[src/rtl/riscv_ctrl_pkg.sv]
// Shared definitions for the RV32I multi-cycle control path: opcodes, FSM states, PC select values.
package riscv_ctrl_pkg;

  localparam logic [6:0] OP_R      = 7'b0110011;
  localparam logic [6:0] OP_I      = 7'b0010011;
  localparam logic [6:0] OP_LOAD   = 7'b0000011;
  localparam logic [6:0] OP_STORE  = 7'b0100011;
  localparam logic [6:0] OP_BRANCH = 7'b1100011;
  localparam logic [6:0] OP_LUI    = 7'b0110111;
  localparam logic [6:0] OP_AUIPC  = 7'b0010111;
  localparam logic [6:0] OP_JAL    = 7'b1101111;

  localparam logic PC_SEL_SEQ = 1'b0;
  localparam logic PC_SEL_TGT = 1'b1;

  typedef enum logic [2:0] {
    ST_FETCH  = 3'd0,
    ST_DECODE = 3'd1,
    ST_EXEC   = 3'd2,
    ST_MEM    = 3'd3,
    ST_WB     = 3'd4,
    ST_HALT   = 3'd5,
    ST_FAULT  = 3'd6
  } state_t;

  function automatic logic is_legal_op(input logic [6:0] op);
    case (op)
      OP_R, OP_I, OP_LOAD, OP_STORE, OP_BRANCH, OP_LUI, OP_AUIPC, OP_JAL: return 1'b1;
      default: return 1'b0;
    endcase
  endfunction

endpackage

[src/rtl/mem_wait_timer.sv]
// Wait-state counter shared by instruction fetch and data access; flags a timeout
// once LIMIT wait cycles have elapsed without ready.
module mem_wait_timer #(
  parameter int LIMIT = 255,
  parameter int W     = 8
) (
  input  logic i_clk,
  input  logic i_rst,
  input  logic i_clear,
  input  logic i_count_en,
  input  logic i_ready,
  output logic o_expired
);

  logic [W-1:0] r_cnt;
  logic         w_at_limit;

  assign w_at_limit = (r_cnt == W'(LIMIT));
  assign o_expired  = w_at_limit && !i_ready;

  // Saturates at LIMIT so a held timeout never wraps back to a small count.
  always_ff @(posedge i_clk) begin
    if (i_rst) begin
      r_cnt <= '0;
    end else if (i_clear) begin
      r_cnt <= '0;
    end else if (i_count_en && !w_at_limit) begin
      r_cnt <= r_cnt + W'(1);
    end
  end

endmodule

[src/rtl/multicycle_ctrl_fsm.sv]
// Multi-cycle sequencer for the RV32I datapath: FETCH/DECODE/EXEC/MEM/WB timing strobes,
// memory request handshakes with wait-state timeout, and halt/fault control.
module multicycle_ctrl_fsm
  import riscv_ctrl_pkg::*;
#(
  parameter int MEM_TIMEOUT = 255,
  localparam int TO_W = $clog2(MEM_TIMEOUT + 1)
) (
  input  logic       i_clk,
  input  logic       i_rst,
  input  logic [6:0] i_opcode,
  input  logic       i_branch_taken,
  input  logic       i_if_ready,
  input  logic       i_dm_ready,
  input  logic       i_halt,
  output logic       o_if_req,
  output logic       o_ir_we,
  output logic       o_pc_we,
  output logic       o_pc_sel,
  output logic       o_rf_we,
  output logic       o_dm_req,
  output logic       o_dm_we,
  output logic       o_retire,
  output logic       o_illegal_instr,
  output logic       o_bus_err,
  output logic       o_halted
);

  state_t r_state;
  state_t w_next;

  logic w_if_req, w_ir_we, w_pc_we, w_pc_sel, w_rf_we, w_dm_req, w_dm_we;
  logic w_retire, w_illegal, w_bus_err, w_halted;
  logic w_req, w_ready, w_expired;

  // Only the FETCH and MEM states hold a request open; every other state keeps the timer cleared.
  assign w_req   = (r_state == ST_FETCH) || (r_state == ST_MEM);
  assign w_ready = ((r_state == ST_FETCH) && i_if_ready) || ((r_state == ST_MEM) && i_dm_ready);

  mem_wait_timer #(
    .LIMIT (MEM_TIMEOUT),
    .W     (TO_W)
  ) u_timer (
    .i_clk      (i_clk),
    .i_rst      (i_rst),
    .i_clear    (!w_req || w_ready),
    .i_count_en (w_req && !w_ready),
    .i_ready    (w_ready),
    .o_expired  (w_expired)
  );

  always_ff @(posedge i_clk) begin
    if (i_rst) r_state <= ST_FETCH;
    else       r_state <= w_next;
  end

  always_comb begin
    w_next    = r_state;
    w_if_req  = 1'b0;
    w_ir_we   = 1'b0;
    w_pc_we   = 1'b0;
    w_pc_sel  = PC_SEL_SEQ;
    w_rf_we   = 1'b0;
    w_dm_req  = 1'b0;
    w_dm_we   = 1'b0;
    w_retire  = 1'b0;
    w_illegal = 1'b0;
    w_bus_err = 1'b0;
    w_halted  = 1'b0;
    case (r_state)
      ST_FETCH: begin
        w_if_req = 1'b1;
        if (i_if_ready) begin
          w_ir_we = 1'b1;
          w_pc_we = 1'b1;
          w_next  = ST_DECODE;
        end else if (w_expired) begin
          w_bus_err = 1'b1;
          w_next    = ST_FAULT;
        end
      end
      ST_DECODE: begin
        if (is_legal_op(i_opcode)) begin
          w_next = ST_EXEC;
        end else begin
          w_illegal = 1'b1;
          w_next    = ST_FETCH;
        end
      end
      ST_EXEC: begin
        case (i_opcode)
          OP_BRANCH: begin
            w_pc_we  = i_branch_taken;
            w_pc_sel = PC_SEL_TGT;
            w_retire = 1'b1;
            w_next   = i_halt ? ST_HALT : ST_FETCH;
          end
          OP_JAL: begin
            w_pc_we  = 1'b1;
            w_pc_sel = PC_SEL_TGT;
            w_next   = ST_WB;
          end
          OP_LOAD, OP_STORE: w_next = ST_MEM;
          default:           w_next = ST_WB;
        endcase
      end
      ST_MEM: begin
        w_dm_req = 1'b1;
        w_dm_we  = (i_opcode == OP_STORE);
        if (i_dm_ready) begin
          if (i_opcode == OP_STORE) begin
            w_retire = 1'b1;
            w_next   = i_halt ? ST_HALT : ST_FETCH;
          end else begin
            w_next = ST_WB;
          end
        end else if (w_expired) begin
          w_bus_err = 1'b1;
          w_next    = ST_FAULT;
        end
      end
      ST_WB: begin
        w_rf_we  = 1'b1;
        w_retire = 1'b1;
        w_next   = i_halt ? ST_HALT : ST_FETCH;
      end
      ST_HALT: begin
        w_halted = 1'b1;
        if (!i_halt) w_next = ST_FETCH;
      end
      ST_FAULT: w_halted = 1'b1;
      default:  w_next = ST_FETCH;
    endcase
  end

  // Reset gates every output in the same cycle so an open request is dropped immediately.
  assign o_if_req        = w_if_req  & ~i_rst;
  assign o_ir_we         = w_ir_we   & ~i_rst;
  assign o_pc_we         = w_pc_we   & ~i_rst;
  assign o_pc_sel        = w_pc_sel  & ~i_rst;
  assign o_rf_we         = w_rf_we   & ~i_rst;
  assign o_dm_req        = w_dm_req  & ~i_rst;
  assign o_dm_we         = w_dm_we   & ~i_rst;
  assign o_retire        = w_retire  & ~i_rst;
  assign o_illegal_instr = w_illegal & ~i_rst;
  assign o_bus_err       = w_bus_err & ~i_rst;
  assign o_halted        = w_halted  & ~i_rst;

endmodule

[config.mk]
export PLATFORM = asap7
export DESIGN_NAME = multicycle_ctrl_fsm
export DESIGN_NICKNAME = d
export VERILOG_FILES = /design/src/rtl/riscv_ctrl_pkg.sv /design/src/rtl/mem_wait_timer.sv /design/src/rtl/multicycle_ctrl_fsm.sv
export SDC_FILE = /design/constraint.sdc
export NUM_CORES = 1
export LEC_CHECK = 0
export BUFFER_PORTS_ARGS = -buffer_cell BUFx2_ASAP7_75t_R
export CAP_MARGIN = 20
export CORE_ASPECT_RATIO = 0.75
export CORE_MARGIN = 1
export CORE_UTILIZATION = 58
export CORNER = TC
export DETAILED_ROUTE_END_ITERATION = 8
export PLACE_DENSITY_LB_ADDON = 0.15
export RECOVER_POWER = 25
export SLEW_MARGIN = 20
export SYNTH_ARGS = -nofsm -noshare
export SYNTH_HDL_FRONTEND = slang
export SYNTH_SLANG_ARGS = --single-unit
[constraint.sdc]
# times in ps, capacitances in fF
create_clock -name i_clk -period 820 [get_ports i_clk]
set_input_delay 41 -clock i_clk [delete_from_list [all_inputs] [get_ports i_clk]]
set_output_delay 41 -clock i_clk [all_outputs]
set_load 0.5 [all_outputs]
* After elaboration in Yosys (flattened, before gate mapping)
Cells that the tools add are included.
** Operators by class
- Bitwise logic cells :: 13
- $add $sub $neg :: 1
- Multiplexer cells :: 32
- Reductions and logical operators :: 18
- Equality and inequality tests :: 16
** Operator list (number)
- $eq 7x6->1 const B :: 3
- $pmux 3 s7 :: 1
- $mux 1 :: 19
- $mux 3 :: 6
- $eq 7x5->1 const B :: 2
- $eq 7x7->1 const B :: 2
- $and 1x1->1 :: 11
- $eq 3x3->1 const B :: 3
- $add 8x1->8 const B :: 1
- $eq 8x8->1 const B :: 1
- $reduce_or 2->1 :: 4
- $reduce_or 8->1 :: 1
- $eq 7x2->1 const B :: 1
- $eq 3x2->1 const B :: 2
- $pmux 1 s2 :: 3
- $pmux 3 s2 :: 1
- $logic_and 1x1->1 :: 5
- $eq 3x1->1 const B :: 1
- $logic_not 1->1 :: 3
- $logic_not 3->1 :: 1
- $logic_or 1x1->1 :: 3
- $pmux 1 s3 :: 1
- $mux 2 :: 1
- $ne 2x2->1 const B :: 1
- other kinds (2) :: 3
** Storage, ports and cells
- Output and inout port bits :: 11
- Register bits :: 11
- Word-level logic and storage cells :: 82

* Logic depth before layout (Yosys ltp)
Gate-level depths: netlist of run 1.
- Depth in word-level cells :: 9
- Depth in mapped cells :: 7
- Depth with buffers taken out :: 5

* Modules after synthesis
From an unflattened synthesis of run 1, not the netlist that was laid out.
** Unflattened totals
- Cells, all modules :: 129
- Area total of the unflattened synthesis :: 14.915 µm²
** By module, submodules not included
- multicycle_ctrl_fsm :: cells an instance 81, area an instance 8.413 µm², times used 1
- mem_wait_timer :: cells an instance 48, area an instance 6.503 µm², times used 1

* Worst setup path before layout of run 1
OpenSTA, ideal clock, no wires.
- Path kind :: flip-flop to flip-flop
- From :: reg r_state[0]
- To :: reg u_timer.r_cnt[6]
- Arrival time :: 248.3 ps
- Path slack :: 551.5 ps
- Period minus slack after synthesis :: 268.5 ps
- Data required time :: 799.8 ps
- Stages on the path, launching flop included :: 8
- Path buffers :: 2
- Path through :: DFFHQNx1 -> BUFx6f -> OR2x6 -> OA22x2 -> OR5x1 -> BUFx6f -> OAI21x1 -> AND3x2
** On the way
- Cells in the longest elaborated chain, start to end :: 6
- Elaborated cells on any way between the ends :: 12
** Ends and longest elaborated chain
- start: declaration :: RTL line multicycle_ctrl_fsm.sv:29 : state_t r_state;
- start signal: assignment :: RTL line multicycle_ctrl_fsm.sv:54 : else r_state <= w_next;
- $eq 3x2->1 or $logic_not 3->1 (tied branches) :: RTL line multicycle_ctrl_fsm.sv:37, multicycle_ctrl_fsm.sv:38
- $logic_and 1x1->1 :: RTL line multicycle_ctrl_fsm.sv:38 : assign w_ready = ((r_state == ST_FETCH) && i_if_ready) || ((r_state == ST_MEM) && i_dm_ready);
- $logic_or 1x1->1 :: RTL line multicycle_ctrl_fsm.sv:38
- $logic_not 1->1 :: RTL line multicycle_ctrl_fsm.sv:47 : .i_count_en (w_req && !w_ready),
- $logic_and 1x1->1 :: RTL line multicycle_ctrl_fsm.sv:47
- $logic_and 1x1->1 :: RTL line mem_wait_timer.sv:27 : end else if (i_count_en && !w_at_limit) begin
- end signal: assignment :: RTL line mem_wait_timer.sv:28 : r_cnt <= r_cnt + W'(1);
- end: declaration :: RTL line mem_wait_timer.sv:15 : logic [W-1:0] r_cnt;
Parallel ways exist; a longest one is shown, timed or not.
A chain may end at the register's enable or synchronous reset.

* Final worst setup path of run 1
- From :: reg r_state[1]
- To :: out o_bus_err
** On the way
- Cells in the longest elaborated chain, start to end :: 9
- Elaborated cells on any way between the ends :: 12
** Ends and longest elaborated chain
- $eq 3x2->1 or $logic_not 3->1 (tied branches) :: RTL line multicycle_ctrl_fsm.sv:38, multicycle_ctrl_fsm.sv:70
- $logic_and 1x1->1 :: RTL line multicycle_ctrl_fsm.sv:38
- $logic_or 1x1->1 :: RTL line multicycle_ctrl_fsm.sv:38
- $logic_not 1->1 :: RTL line mem_wait_timer.sv:19 : assign o_expired = w_at_limit && !i_ready;
- $logic_and 1x1->1 :: RTL line mem_wait_timer.sv:19
- $mux 1 :: RTL line multicycle_ctrl_fsm.sv:77, multicycle_ctrl_fsm.sv:117
- $mux 1 (on tied branches) :: RTL line multicycle_ctrl_fsm.sv:110, multicycle_ctrl_fsm.sv:73
- $pmux 1 s2 (*) :: RTL line multicycle_ctrl_fsm.sv:70 : case (r_state)
- $and 1x1->1 (*) :: RTL line multicycle_ctrl_fsm.sv:146 : assign o_bus_err = w_bus_err & ~i_rst;
- end: declaration :: RTL line multicycle_ctrl_fsm.sv:25 : output logic o_bus_err,
Every way passes the cells marked *; elsewhere a longest branch is shown, timed or not.

==> results.json, run 1 <==
{
  "grt_usage_pct": 7.36,
  "worstSetupPathType": "reg2out",
  "cts_tree": "built",
  "r2r_cells": 5,
  "firstDrtPassIters": 2,
  "p_seq_share_pct": 49.6,
  "finalWirelength_um": 264,
  "cts_root_buf": "BUFx2",
  "cts_resized": 0,
  "io_buffers": 23,
  "power_density_mw_per_mm2": 2130,
  "cts.clk_slew.worst_paths_ps": 21,
  "grt_pass1_vias": 1033,
  "wl_per_cell_um": 1.58,
  "postSynth.asyncResetShare_pct": 0,
  "synth.distinct_cells": 30,
  "critPathMaxFanout": 12,
  "critical_path.max_stage_delay_ps": 87,
  "max_freq_mhz": 2840,
  "arrival_ps": 312,
  "pre_cts_ws_ps": 510,
  "worstHoldPathCells": 3,
  "gp_congestion": 0.497,
  "cts.sinks": 11,
  "crit_start": "r_state[1]",
  "pin_count": 24,
  "grt_remaining_overflow": 0,
  "dp_hpwl_um": 213,
  "min_period_ps": 353,
  "drive_gt1_share_pct": 38.0,
  "crit_end": "o_bus_err",
  "synth_area_um2": 13.4,
  "synth_warnings": 1,
  "status": "finished, final reports clean",
  "multi_input_area_um2": 9.00,
  "cts_inserted_buffers": 3,
  "switchingPower_uw": 9.20,
  "synth-seq-cells": 11,
  "design_area_um2": 15.6,
  "die_w_um": 7.54,
  "cts_setup_buffers": 0,
  "ant_nets": 0,
  "n_antenna_cell": 0,
  "reg2reg_slack_ps": 499,
  "p_clk_share_pct": 31.1,
  "worstPathCellList": "OR2x4, OAI22x1, AND3x1, AND4x1, BUFx2",
  "critPathCaptureType": "output pin",
  "p_total_uw": 33.3,
  "grt_max_degree": 13,
  "setup_slack_ps": 467,
  "postSynthAreaPerCell_um2": 0.116,
  "p_comb_share_pct": 19.3,
  "slowest_stage": "DFFHQNx1",
  "rows": 15,
  "rsz0062_at_grt": "false",
  "grt_pass1_wl_um": 438,
  "relSlewSlack_pct": 71.5,
  "vias_per_cell": 7.07,
  "syn_inst": 115,
  "ys_seq_area_share_pct": 24.0,
  "p_int_uw": 24.1,
  "maxSlewViolCount": 0,
  "crit_required_ps": 779,
  "seq_area_um2": 3.21,
  "clock_skew_ps": 2.41,
  "die_h_um": 6.16,
  "timing.rr.end": "u_timer.r_cnt[4]",
  "leakagePower_nw": 13.7,
  "area_growth_pct": 16.9,
  "die-area_um2": 46.4,
  "tightest_slew_ps": 91.3,
  "hold_viol": 0,
  "start_kind": "register",
  "p_sw_share_pct": 27.6,
  "placed_area_um2": 15.4,
  "start_util_pct": 59.9,
  "post-route-drc-count": 0,
  "setup_viol": 0,
  "r2r_start": "r_state[1]",
  "vias": 1181,
  "clk_latency_ps": 41,
  "hold_class": "in2reg",
  "synth_ff_type": "DFFHQNx1",
  "fin_crit_sh_pct": 43.0,
  "ctsHoldBuffers": 0,
  "nets": 151,
  "cts.path.max_buffers": 2,
  "setup_tns_ps": 0,
  "synth_nets": 128,
  "core-area_um2": 22.3,
  "drv_cap": 0,
  "htreeDepth": 1,
  "first_iter_violations": 18,
  "nFillCells": 120,
  "peakVddDrop_mv": 0.937
}
registers in the layout, indices dropped and copies added (netlist names):
signal and cells:
r_state 3, u_timer.r_cnt 8
layer usage:
layer	GRT usage [%]	vias up	routed length, um	part of all wire, %
M3	12.8	90	114	43
M5	1.66	0	9	3.4
M6	0	0	0	0
M2	18.0	613	110	42
M1	-	462	-	-
M4	3.54	16	30	11
M7	0	-	0	0
Yosys cell counts (2+ instances only):
| cell | n | area [um2] |
|---|---|---|
| NOR2x1 | 3 | 0.262 |
| BUFx6f | 2 | 0.292 |
| XNOR2x2 | 2 | 0.321 |
| INVx1 | 13 | 0.569 |
| AND5x1 | 3 | 0.350 |
| NAND2x1 | 9 | 0.787 |
| OR3x1 | 8 | 0.700 |
| BUFx2 | 2 | 0.146 |
| AND3x1 | 9 | 0.787 |
| OAI21x1 | 7 | 0.816 |
| OA211x2 | 6 | 0.700 |
| OR4x1 | 6 | 0.612 |
| OR2x2 | 4 | 0.350 |
| OR5x1 | 2 | 0.233 |
| DFFHQNx1 | 11 | 3.21 |
| AND2x2 | 6 | 0.525 |
| AO21x1 | 3 | 0.262 |
| AND4x1 | 2 | 0.204 |
| AOI21x1 | 5 | 0.583 |
| OA21x2 | 2 | 0.204 |
worst min-delay path by stage:
stage / start / slack [ps] / to
after floorplan: u_timer.r_cnt[7] / 51 / u_timer.r_cnt[7]
after global placement: u_timer.r_cnt[7] / 52 / u_timer.r_cnt[7]
after global routing: i_rst / 33 / u_timer.r_cnt[7]
final: i_rst / 33 / u_timer.r_cnt[7]
after detailed placement: u_timer.r_cnt[7] / 53 / u_timer.r_cnt[7]
after CTS: i_rst / 33 / u_timer.r_cnt[7]
power groups by stage:
stage                     Combinational (mW)  Clock [mW]  Sequential, mW
after floorplan                      0.00449           0          0.0169
after global placement               0.00631           0          0.0172
after detailed placement             0.00641           0          0.0172
after CTS                            0.00643      0.0104          0.0165
after global routing                 0.00673      0.0111          0.0165
final                                0.00644      0.0103          0.0165
cell usage in the layout (no fill, tap or decap), drive strengths merged:
| master | count |
|---|---|
| AOI21 | 5 |
| BUF | 27 |
| OR3 | 8 |
| OR4 | 7 |
| OA21 | 2 |
| AND3 | 10 |
| DFFHQN | 11 |
| AND5 | 3 |
| OA211 | 6 |
| OAI21 | 7 |
| AOI22 | 1 |
| AO21 | 3 |
| NOR3 | 1 |
| OA22 | 1 |
| OAI22 | 1 |
| NOR2 | 3 |
| XNOR2 | 2 |
| AND2 | 6 |
| OR2 | 5 |
| OA31 | 1 |
| INV | 13 |
| AO221 | 1 |
| AND4 | 2 |
| NAND2 | 9 |
| OR5 | 2 |
logic make-up after synthesis:
family,Yosys count,synth area share [%]
buffers and inverters,18,8.19
XOR/XNOR,2,2.40
flip-flops,11,24.0
AND/OR/NAND/NOR,56,40.2
AO/OA/AOI/OAI,28,25.2
critical path, delay by kind of cell, from the launching register on:
| kind | cells | cell delay (ps) |
|---|---|---|
| flip-flops | 1 | 87 |
| AO/OA/AOI/OAI | 1 | 19 |
| buffers and inverters | 1 | 19 |
| AND/OR/NAND/NOR | 3 | 143 |
layout make-up:
type                            instances  area share (%)
Multi-Input combinational cell         86            57.6
Sequential cell                        11            20.5
Timing Repair Buffer                   23            10.7
Tap cell                               30            5.60
Inverter                               13            3.64
Clock buffer                            4            1.87
per-stage QoR:
stage / util, % / hold WS, ps / std cells
final: 70.0 / 33.0 / 167
after global routing: 70.0 / 33.3 / 167
after CTS: 70.3 / 32.7 / 167
after detailed placement: 69.0 / 53.1 / 163
after global placement: 69.0 / 52.0 / 163
after floorplan: - / 50.7 / 115
Power figures use the tool's default switching activity.
==> run 2, diff against run 1 <==
--- a/config.mk
+++ b/config.mk
@@ -9,7 +9,7 @@
 export CAP_MARGIN = 20
 export CORE_ASPECT_RATIO = 0.75
 export CORE_MARGIN = 1
-export CORE_UTILIZATION = 58
+export CORE_UTILIZATION = 54
 export CORNER = TC
 export DETAILED_ROUTE_END_ITERATION = 8
 export PLACE_DENSITY_LB_ADDON = 0.15
==> constraint.sdc (replaced) <==
# times in ps, capacitances in fF
create_clock -name i_clk -period 330 [get_ports i_clk]
set_input_delay 16.5 -clock i_clk [delete_from_list [all_inputs] [get_ports i_clk]]
set_output_delay 16.5 -clock i_clk [all_outputs]
set_load 0.5 [all_outputs]
==> run 2 against run 1 <==
Die area rose by 5.2%. Clock power is 150% higher. Combinational power rose to 2.6 times the previous value. Critical path type unchanged.
==> results.json, run 2 (synthesis gave the netlist of run 1 again) <==
{
  "core-area_um2": 23.0,
  "n_antenna_cell": 0,
  "finalCoreUtilization_pct": 69.8,
  "cts.path.max_buffers": 2,
  "die_h_um": 6.31,
  "fin_crit_sh_pct": 93.2,
  "nets": 156,
  "r2r_start": "r_state[0]",
  "arrival_ps": 291,
  "layout.cells.non_filler": 172,
  "rows": 15,
  "seq_area_um2": 3.21,
  "power_density_mw_per_mm2": 5170,
  "largest_reg_flops": 8,
  "path_delay_family": "simple AND/OR/NAND/NOR gates",
  "ctsHoldBuffers": 0,
  "grt_remaining_overflow": 0,
  "gp_congestion": 0.491,
  "post-route-drc-count": 0,
  "first_iter_violations": 23,
  "cts.clk_slew.worst_paths_ps": 20,
  "ant_nets": 0,
  "max_freq_mhz": 3250,
  "drv_cap": 0,
  "die-area_um2": 48.8,
  "p_clk_share_pct": 30.6,
  "worstPathCellList": "OR2x4, OAI22x1, AND3x1, AND4x1, BUFx2",
  "pre_cts_ws_ps": 34.8,
  "p_total_uw": 82.9,
  "cts_inserted_buffers": 3,
  "m2_usage_pct": 18.0,
  "setup_slack_ps": 22.4,
  "rsz0062_at_grt": "false",
  "critPathCaptureType": "output pin",
  "setup_tns_ps": 0,
  "area_growth_pct": 20.1,
  "clock_skew_ps": 2.21,
  "status": "finished, final reports clean",
  "maxSlewViolCount": 0,
  "switchingPower_uw": 22.6,
  "critical_path.max_stage_delay_ps": 74,
  "wl_per_cell_um": 1.59,
  "grt_use_m3_pct": 11.7,
  "largest-register": "u_timer.r_cnt",
  "grt_pass1_wl_um": 459,
  "vias": 1133,
  "p_seq_share_pct": 49.2,
  "timing.rr.end": "u_timer.r_cnt[3]",
  "p_sw_share_pct": 27.3,
  "gr-max-usage-layer": "M2",
  "drive_gt1_share_pct": 40.1,
  "clk_latency_ps": 40,
  "grt_max_degree": 13,
  "cts_root_buf": "BUFx2",
  "relSlewSlack_pct": 71.2,
  "critPathMaxFanout": 8,
  "hold_class": "in2reg",
  "grt_usage_pct": 7.30,
  "grt.m4_usage_pct": 4.37,
  "vias_per_cell": 6.59,
  "multi_input_area_um2": 9.00,
  "finalWirelength_um": 273,
  "p_comb_share_pct": 20.3,
  "peakVddDrop_mv": 2.76,
  "dp_hpwl_um": 223,
  "start_util_pct": 58.2,
  "crit_required_ps": 314,
  "io_buffers": 23,
  "hold_viol": 0,
  "placed_area_um2": 15.7,
  "crit_buf_inv": 1,
  "start_kind": "register",
  "hold_end": "u_timer.r_cnt[7]",
  "cts_tree": "built",
  "tightest_slew_ps": 92.1,
  "layout_commonest_cell": "BUFx2",
  "whs_ps": 12.5,
  "nFillCells": 122,
  "setup_viol": 0,
  "min_period_ps": 308,
  "p_int_uw": 60.2,
  "pin_count": 24,
  "worstHoldPathCells": 3,
  "slowest_stage": "DFFHQNx1",
  "r2r_cells": 5,
  "reg2reg_slack_ps": 33,
  "leakagePower_nw": 14.5,
  "design_area_um2": 16.0,
  "grt_pass1_vias": 1071,
  "layout_common_cells": "28 x BUFx2, 13 x INVx1, 11 x DFFHQNx1",
  "top_regs": "u_timer.r_cnt x8, r_state x3",
  "die_w_um": 7.74,
  "cts.sinks": 11,
  "cts_resized": 0,
  "worstSetupPathType": "reg2out",
  "dp.cells": 167,
  "hold_start": "i_rst",
  "htreeDepth": 1,
  "firstDrtPassIters": 2
}
-- run 2: changes by cell type in the layout (fill, tap and decap cells not counted) --
cell,delta
BUFx3,+4
BUFx2,+1
-- run 2: repair_timing --
| item | 4_1_cts | 5_1_grt |
|---|---|---|
| setup buffers | 0 | 1 |
| hold endpoints to repair | 0 | 0 |
| setup endpoints to repair | 0 | 1 |
-- run 2: worst max-delay path by stage --
stage                     startpoint          endpoint  slack, ps  cells past startpoint
final                     r_state[0]         o_bus_err         22                      5
after global routing      r_state[0]         o_bus_err         12                      5
after CTS                 r_state[1]          o_retire         10                      7
after detailed placement  r_state[0]  u_timer.r_cnt[6]         35                      5
after global placement    r_state[0]  u_timer.r_cnt[6]         40                      5
after floorplan           r_state[0]  u_timer.r_cnt[6]         61                      7
-- run 2: layer usage --
metal / up-vias / share of wire, % / routed length (um)
M5: 0 / 3.3 / 9
M4: 12 / 16 / 44
M6: 0 / 0 / 0
M3: 98 / 41 / 112
M2: 551 / 38 / 105
M7: - / 0 / 0
M1: 472 / - / -
-- run 2: final cells by class --
| cell class | count | area share (%) |
|---|---|---|
| well taps | 30 | 5.45 |
| multi-input cells | 86 | 56.1 |
| flip-flops and latches | 11 | 20.0 |
| clock buffers | 4 | 1.82 |
| repair buffers | 28 | 13.1 |
| inverters | 13 | 3.55 |
-- run 2: power groups by stage --
| stage | sequential (mW) | combinational (mW) | clock [mW] |
|---|---|---|---|
| after floorplan | 0.0419 | 0.0112 | 0 |
| after global placement | 0.0423 | 0.0164 | 0 |
| after detailed placement | 0.0424 | 0.0166 | 0 |
| after CTS | 0.0408 | 0.0167 | 0.0258 |
| after global routing | 0.0408 | 0.0176 | 0.0270 |
| final | 0.0408 | 0.0168 | 0.0253 |
-- run 2: worst min-delay path: cells and delay by family --
kind,cells,cell delay [ps]
buf+inv,1,21
simple gates,1,20
compound gates,1,9
==> run 3, diff against run 2 <==
--- a/config.mk
+++ b/config.mk
@@ -5,11 +5,11 @@
 export SDC_FILE = /design/constraint.sdc
 export NUM_CORES = 1
 export LEC_CHECK = 0
+export ABC_AREA = 1
 export BUFFER_PORTS_ARGS = -buffer_cell BUFx2_ASAP7_75t_R
 export CAP_MARGIN = 20
 export CORE_ASPECT_RATIO = 0.75
-export CORE_MARGIN = 1
-export CORE_UTILIZATION = 54
+export CORE_UTILIZATION = 55
 export CORNER = TC
 export DETAILED_ROUTE_END_ITERATION = 8
 export PLACE_DENSITY_LB_ADDON = 0.15
==> run 3 against run 2 <==
Clock power is 2% higher. Combinational power grew 11%. Critical path depth up 3. Via count is 2.7% higher. Worst hold slack worse by 3.9 ps. Largest power group unchanged. Synthesized area grew 18%. Sequential power hardly changed. Clock skew up 0.57 ps. Sequential share of layout area fell by 2.3 points. Wire length is 0.73% higher.
==> results.json, run 3 <==
{
  "area_growth_pct": 16.1,
  "firstDrtPassIters": 2,
  "postSynth.asyncResetShare_pct": 0,
  "drv_cap": 0,
  "core-area_um2": 26.4,
  "grt_usage_pct": 6.79,
  "first_iter_violations": 2,
  "n_antenna_cell": 0,
  "arrival_ps": 303,
  "top_regs": "u_timer.r_cnt x8, r_state x3",
  "synth_comb_area_leader": "simple AND/OR/NAND/NOR gates",
  "grt_max_degree": 12,
  "min_period_ps": 320,
  "die_h_um": 6.63,
  "layout_commonest_cell": "BUFx2",
  "layout_common_cells": "28 x BUFx2, 25 x NOR2x1, 20 x NAND2x1",
  "setup_slack_ps": 10.4,
  "synth_area_um2": 15.7,
  "synth_warnings": 1,
  "synth.distinct_cells": 25,
  "synth_ff_type": "DFFHQNx1",
  "cts_setup_buffers": 0,
  "wl_per_cell_um": 1.38,
  "nets": 182,
  "synth_adder_area_share_pct": 0,
  "synthTopCellsByCount": "25 x NOR2x1, 20 x NAND2x1, 18 x INVx1",
  "largest-register": "u_timer.r_cnt",
  "dp_hpwl_um": 237,
  "critPathCaptureType": "output pin",
  "synth-seq-cells": 11,
  "postSynthAreaPerCell_um2": 0.110,
  "vias_per_cell": 5.82,
  "cts_tree": "built",
  "critPathMaxFanout": 5,
  "synthTopCellsByArea": "DFFHQNx1 20%, NOR2x1 14%, NAND2x1 11%",
  "grt_pass1_vias": 1170,
  "cts.clk_slew.worst_paths_ps": 22,
  "relSlewSlack_pct": 76.8,
  "fin_crit_sh_pct": 96.9,
  "synthXorXnorAreaFrac_pct": 5.10,
  "yosys.area.top_type": "DFFHQNx1",
  "setup_viol": 0,
  "start_kind": "register",
  "max_freq_mhz": 3130,
  "largest_reg_flops": 8,
  "post-route-drc-count": 0,
  "syn_inst": 143,
  "cts_inserted_buffers": 3,
  "vias": 1164,
  "pre_cts_ws_ps": 43.5,
  "power_density_mw_per_mm2": 4700,
  "maxUsedRoutingLayer": "M5",
  "rsz0062_at_grt": "false",
  "drive_gt1_share_pct": 35.7,
  "die-area_um2": 54.2,
  "peakVddDrop_mv": 1.25,
  "finalWirelength_um": 275,
  "hold_class": "in2reg",
  "ys_seq_area_share_pct": 20.4,
  "setup_tns_ps": 0,
  "maxSlewViolCount": 0,
  "placed_area_um2": 17.8,
  "clock_skew_ps": 2.78,
  "wl_m3_um": 123,
  "clk_latency_ps": 41,
  "worstSetupPathType": "reg2out",
  "rows": 16,
  "synth_compound_area_share_pct": 19.3,
  "gp_congestion": 0.488,
  "htreeDepth": 1,
  "synth_nets": 156,
  "cts.path.max_buffers": 2,
  "pin_count": 24,
  "cts.sinks": 11,
  "synth_top_area_share_pct": 20.4,
  "synth.most_common_cell": "NOR2x1",
  "wl_m2_um": 114,
  "io_buffers": 23,
  "design_area_um2": 18.2,
  "tightest_slew_ps": 74.3,
  "start_util_pct": 59.6,
  "p_total_uw": 85.6,
  "cts_root_buf": "BUFx2",
  "synthSimpleGateAreaFrac_pct": 45.6,
  "status": "finished, final reports clean",
  "die_w_um": 8.17,
  "leakagePower_nw": 16.4,
  "grt_remaining_overflow": 0,
  "crit_required_ps": 314,
  "grt_pass1_wl_um": 463,
  "ant_nets": 0,
  "m4WireLength_um": 27,
  "hold_viol": 0
}
-- run 3: worst paths after layout --
check | slack (ps) | end | cells past startpoint | from
worst max-delay path | 10 | o_retire | 8 | r_state[0]
worst min-delay path | 9 | r_state[1] | 3 | i_rst
worst max register to register | 41 | u_timer.r_cnt[4] | 8 | r_state[2]
worst min register to register | 72 | u_timer.r_cnt[7] | 2 | u_timer.r_cnt[7]
-- run 3: layer usage --
layer / track usage (%) / up-vias
M2: 15.4 / 586
M4: 3.35 / 15
M3: 12.7 / 59
M1: - / 504
M7: 0 / -
M6: 0 / 0
M5: 1.77 / 0
-- run 3: timing repair --
item / in CTS / in global routing
endpoints found under the hold margin: 2 / 0
setup endpoints to repair: 0 / 1
hold buffers: 1 / 0
gates resized for setup: 0 / 2
-- run 3: worst max-delay path, cell delays in order, from the launching register on --
cell      delay (ps)
DFFHQNx2          81
INVx8             16
NOR2x1            17
NAND2x1           24
INVx1             29
AO21x1            32
AO21x1            23
AND2x2            19
BUFx2             18
-- run 3: logic make-up (layout without fill, tap and decap cells) --
family,count (synthesis),count (layout)
AOI/OAI and AO/OA,28,28
and+or+nand+nor,76,76
buffers and inverters,23,48
DFF,11,11
xor gates and xnor gates,5,5
-- run 3: per-stage QoR --
| stage | hold WS, ps | std cells | util (%) |
|---|---|---|---|
| after floorplan | 38.6 | 143 | - |
| after detailed placement | 42.0 | 195 | 67.7 |
| after global routing | 8.97 | 200 | 69.2 |
| after global placement | 41.5 | 195 | 67.7 |
| final | 8.55 | 200 | 69.2 |
| after CTS | 10.9 | 200 | 69.1 |
-- run 3: report_power, final --
part           internal [mW]  total [mW]  switching (mW)  leakage (nW)
registers             0.0400      0.0411         0.00111          2.53
clock network         0.0123      0.0259          0.0136         0.273
logic                0.00758      0.0187          0.0111          13.6
-- run 3: layout make-up --
type,count,area [um2]
fill,173,8.12
tap,32,0.933
clock buffer,4,0.292
inverter,20,1.02
multi-input combinational,109,11.0
sequential,11,3.24
timing repair buffer,24,1.75
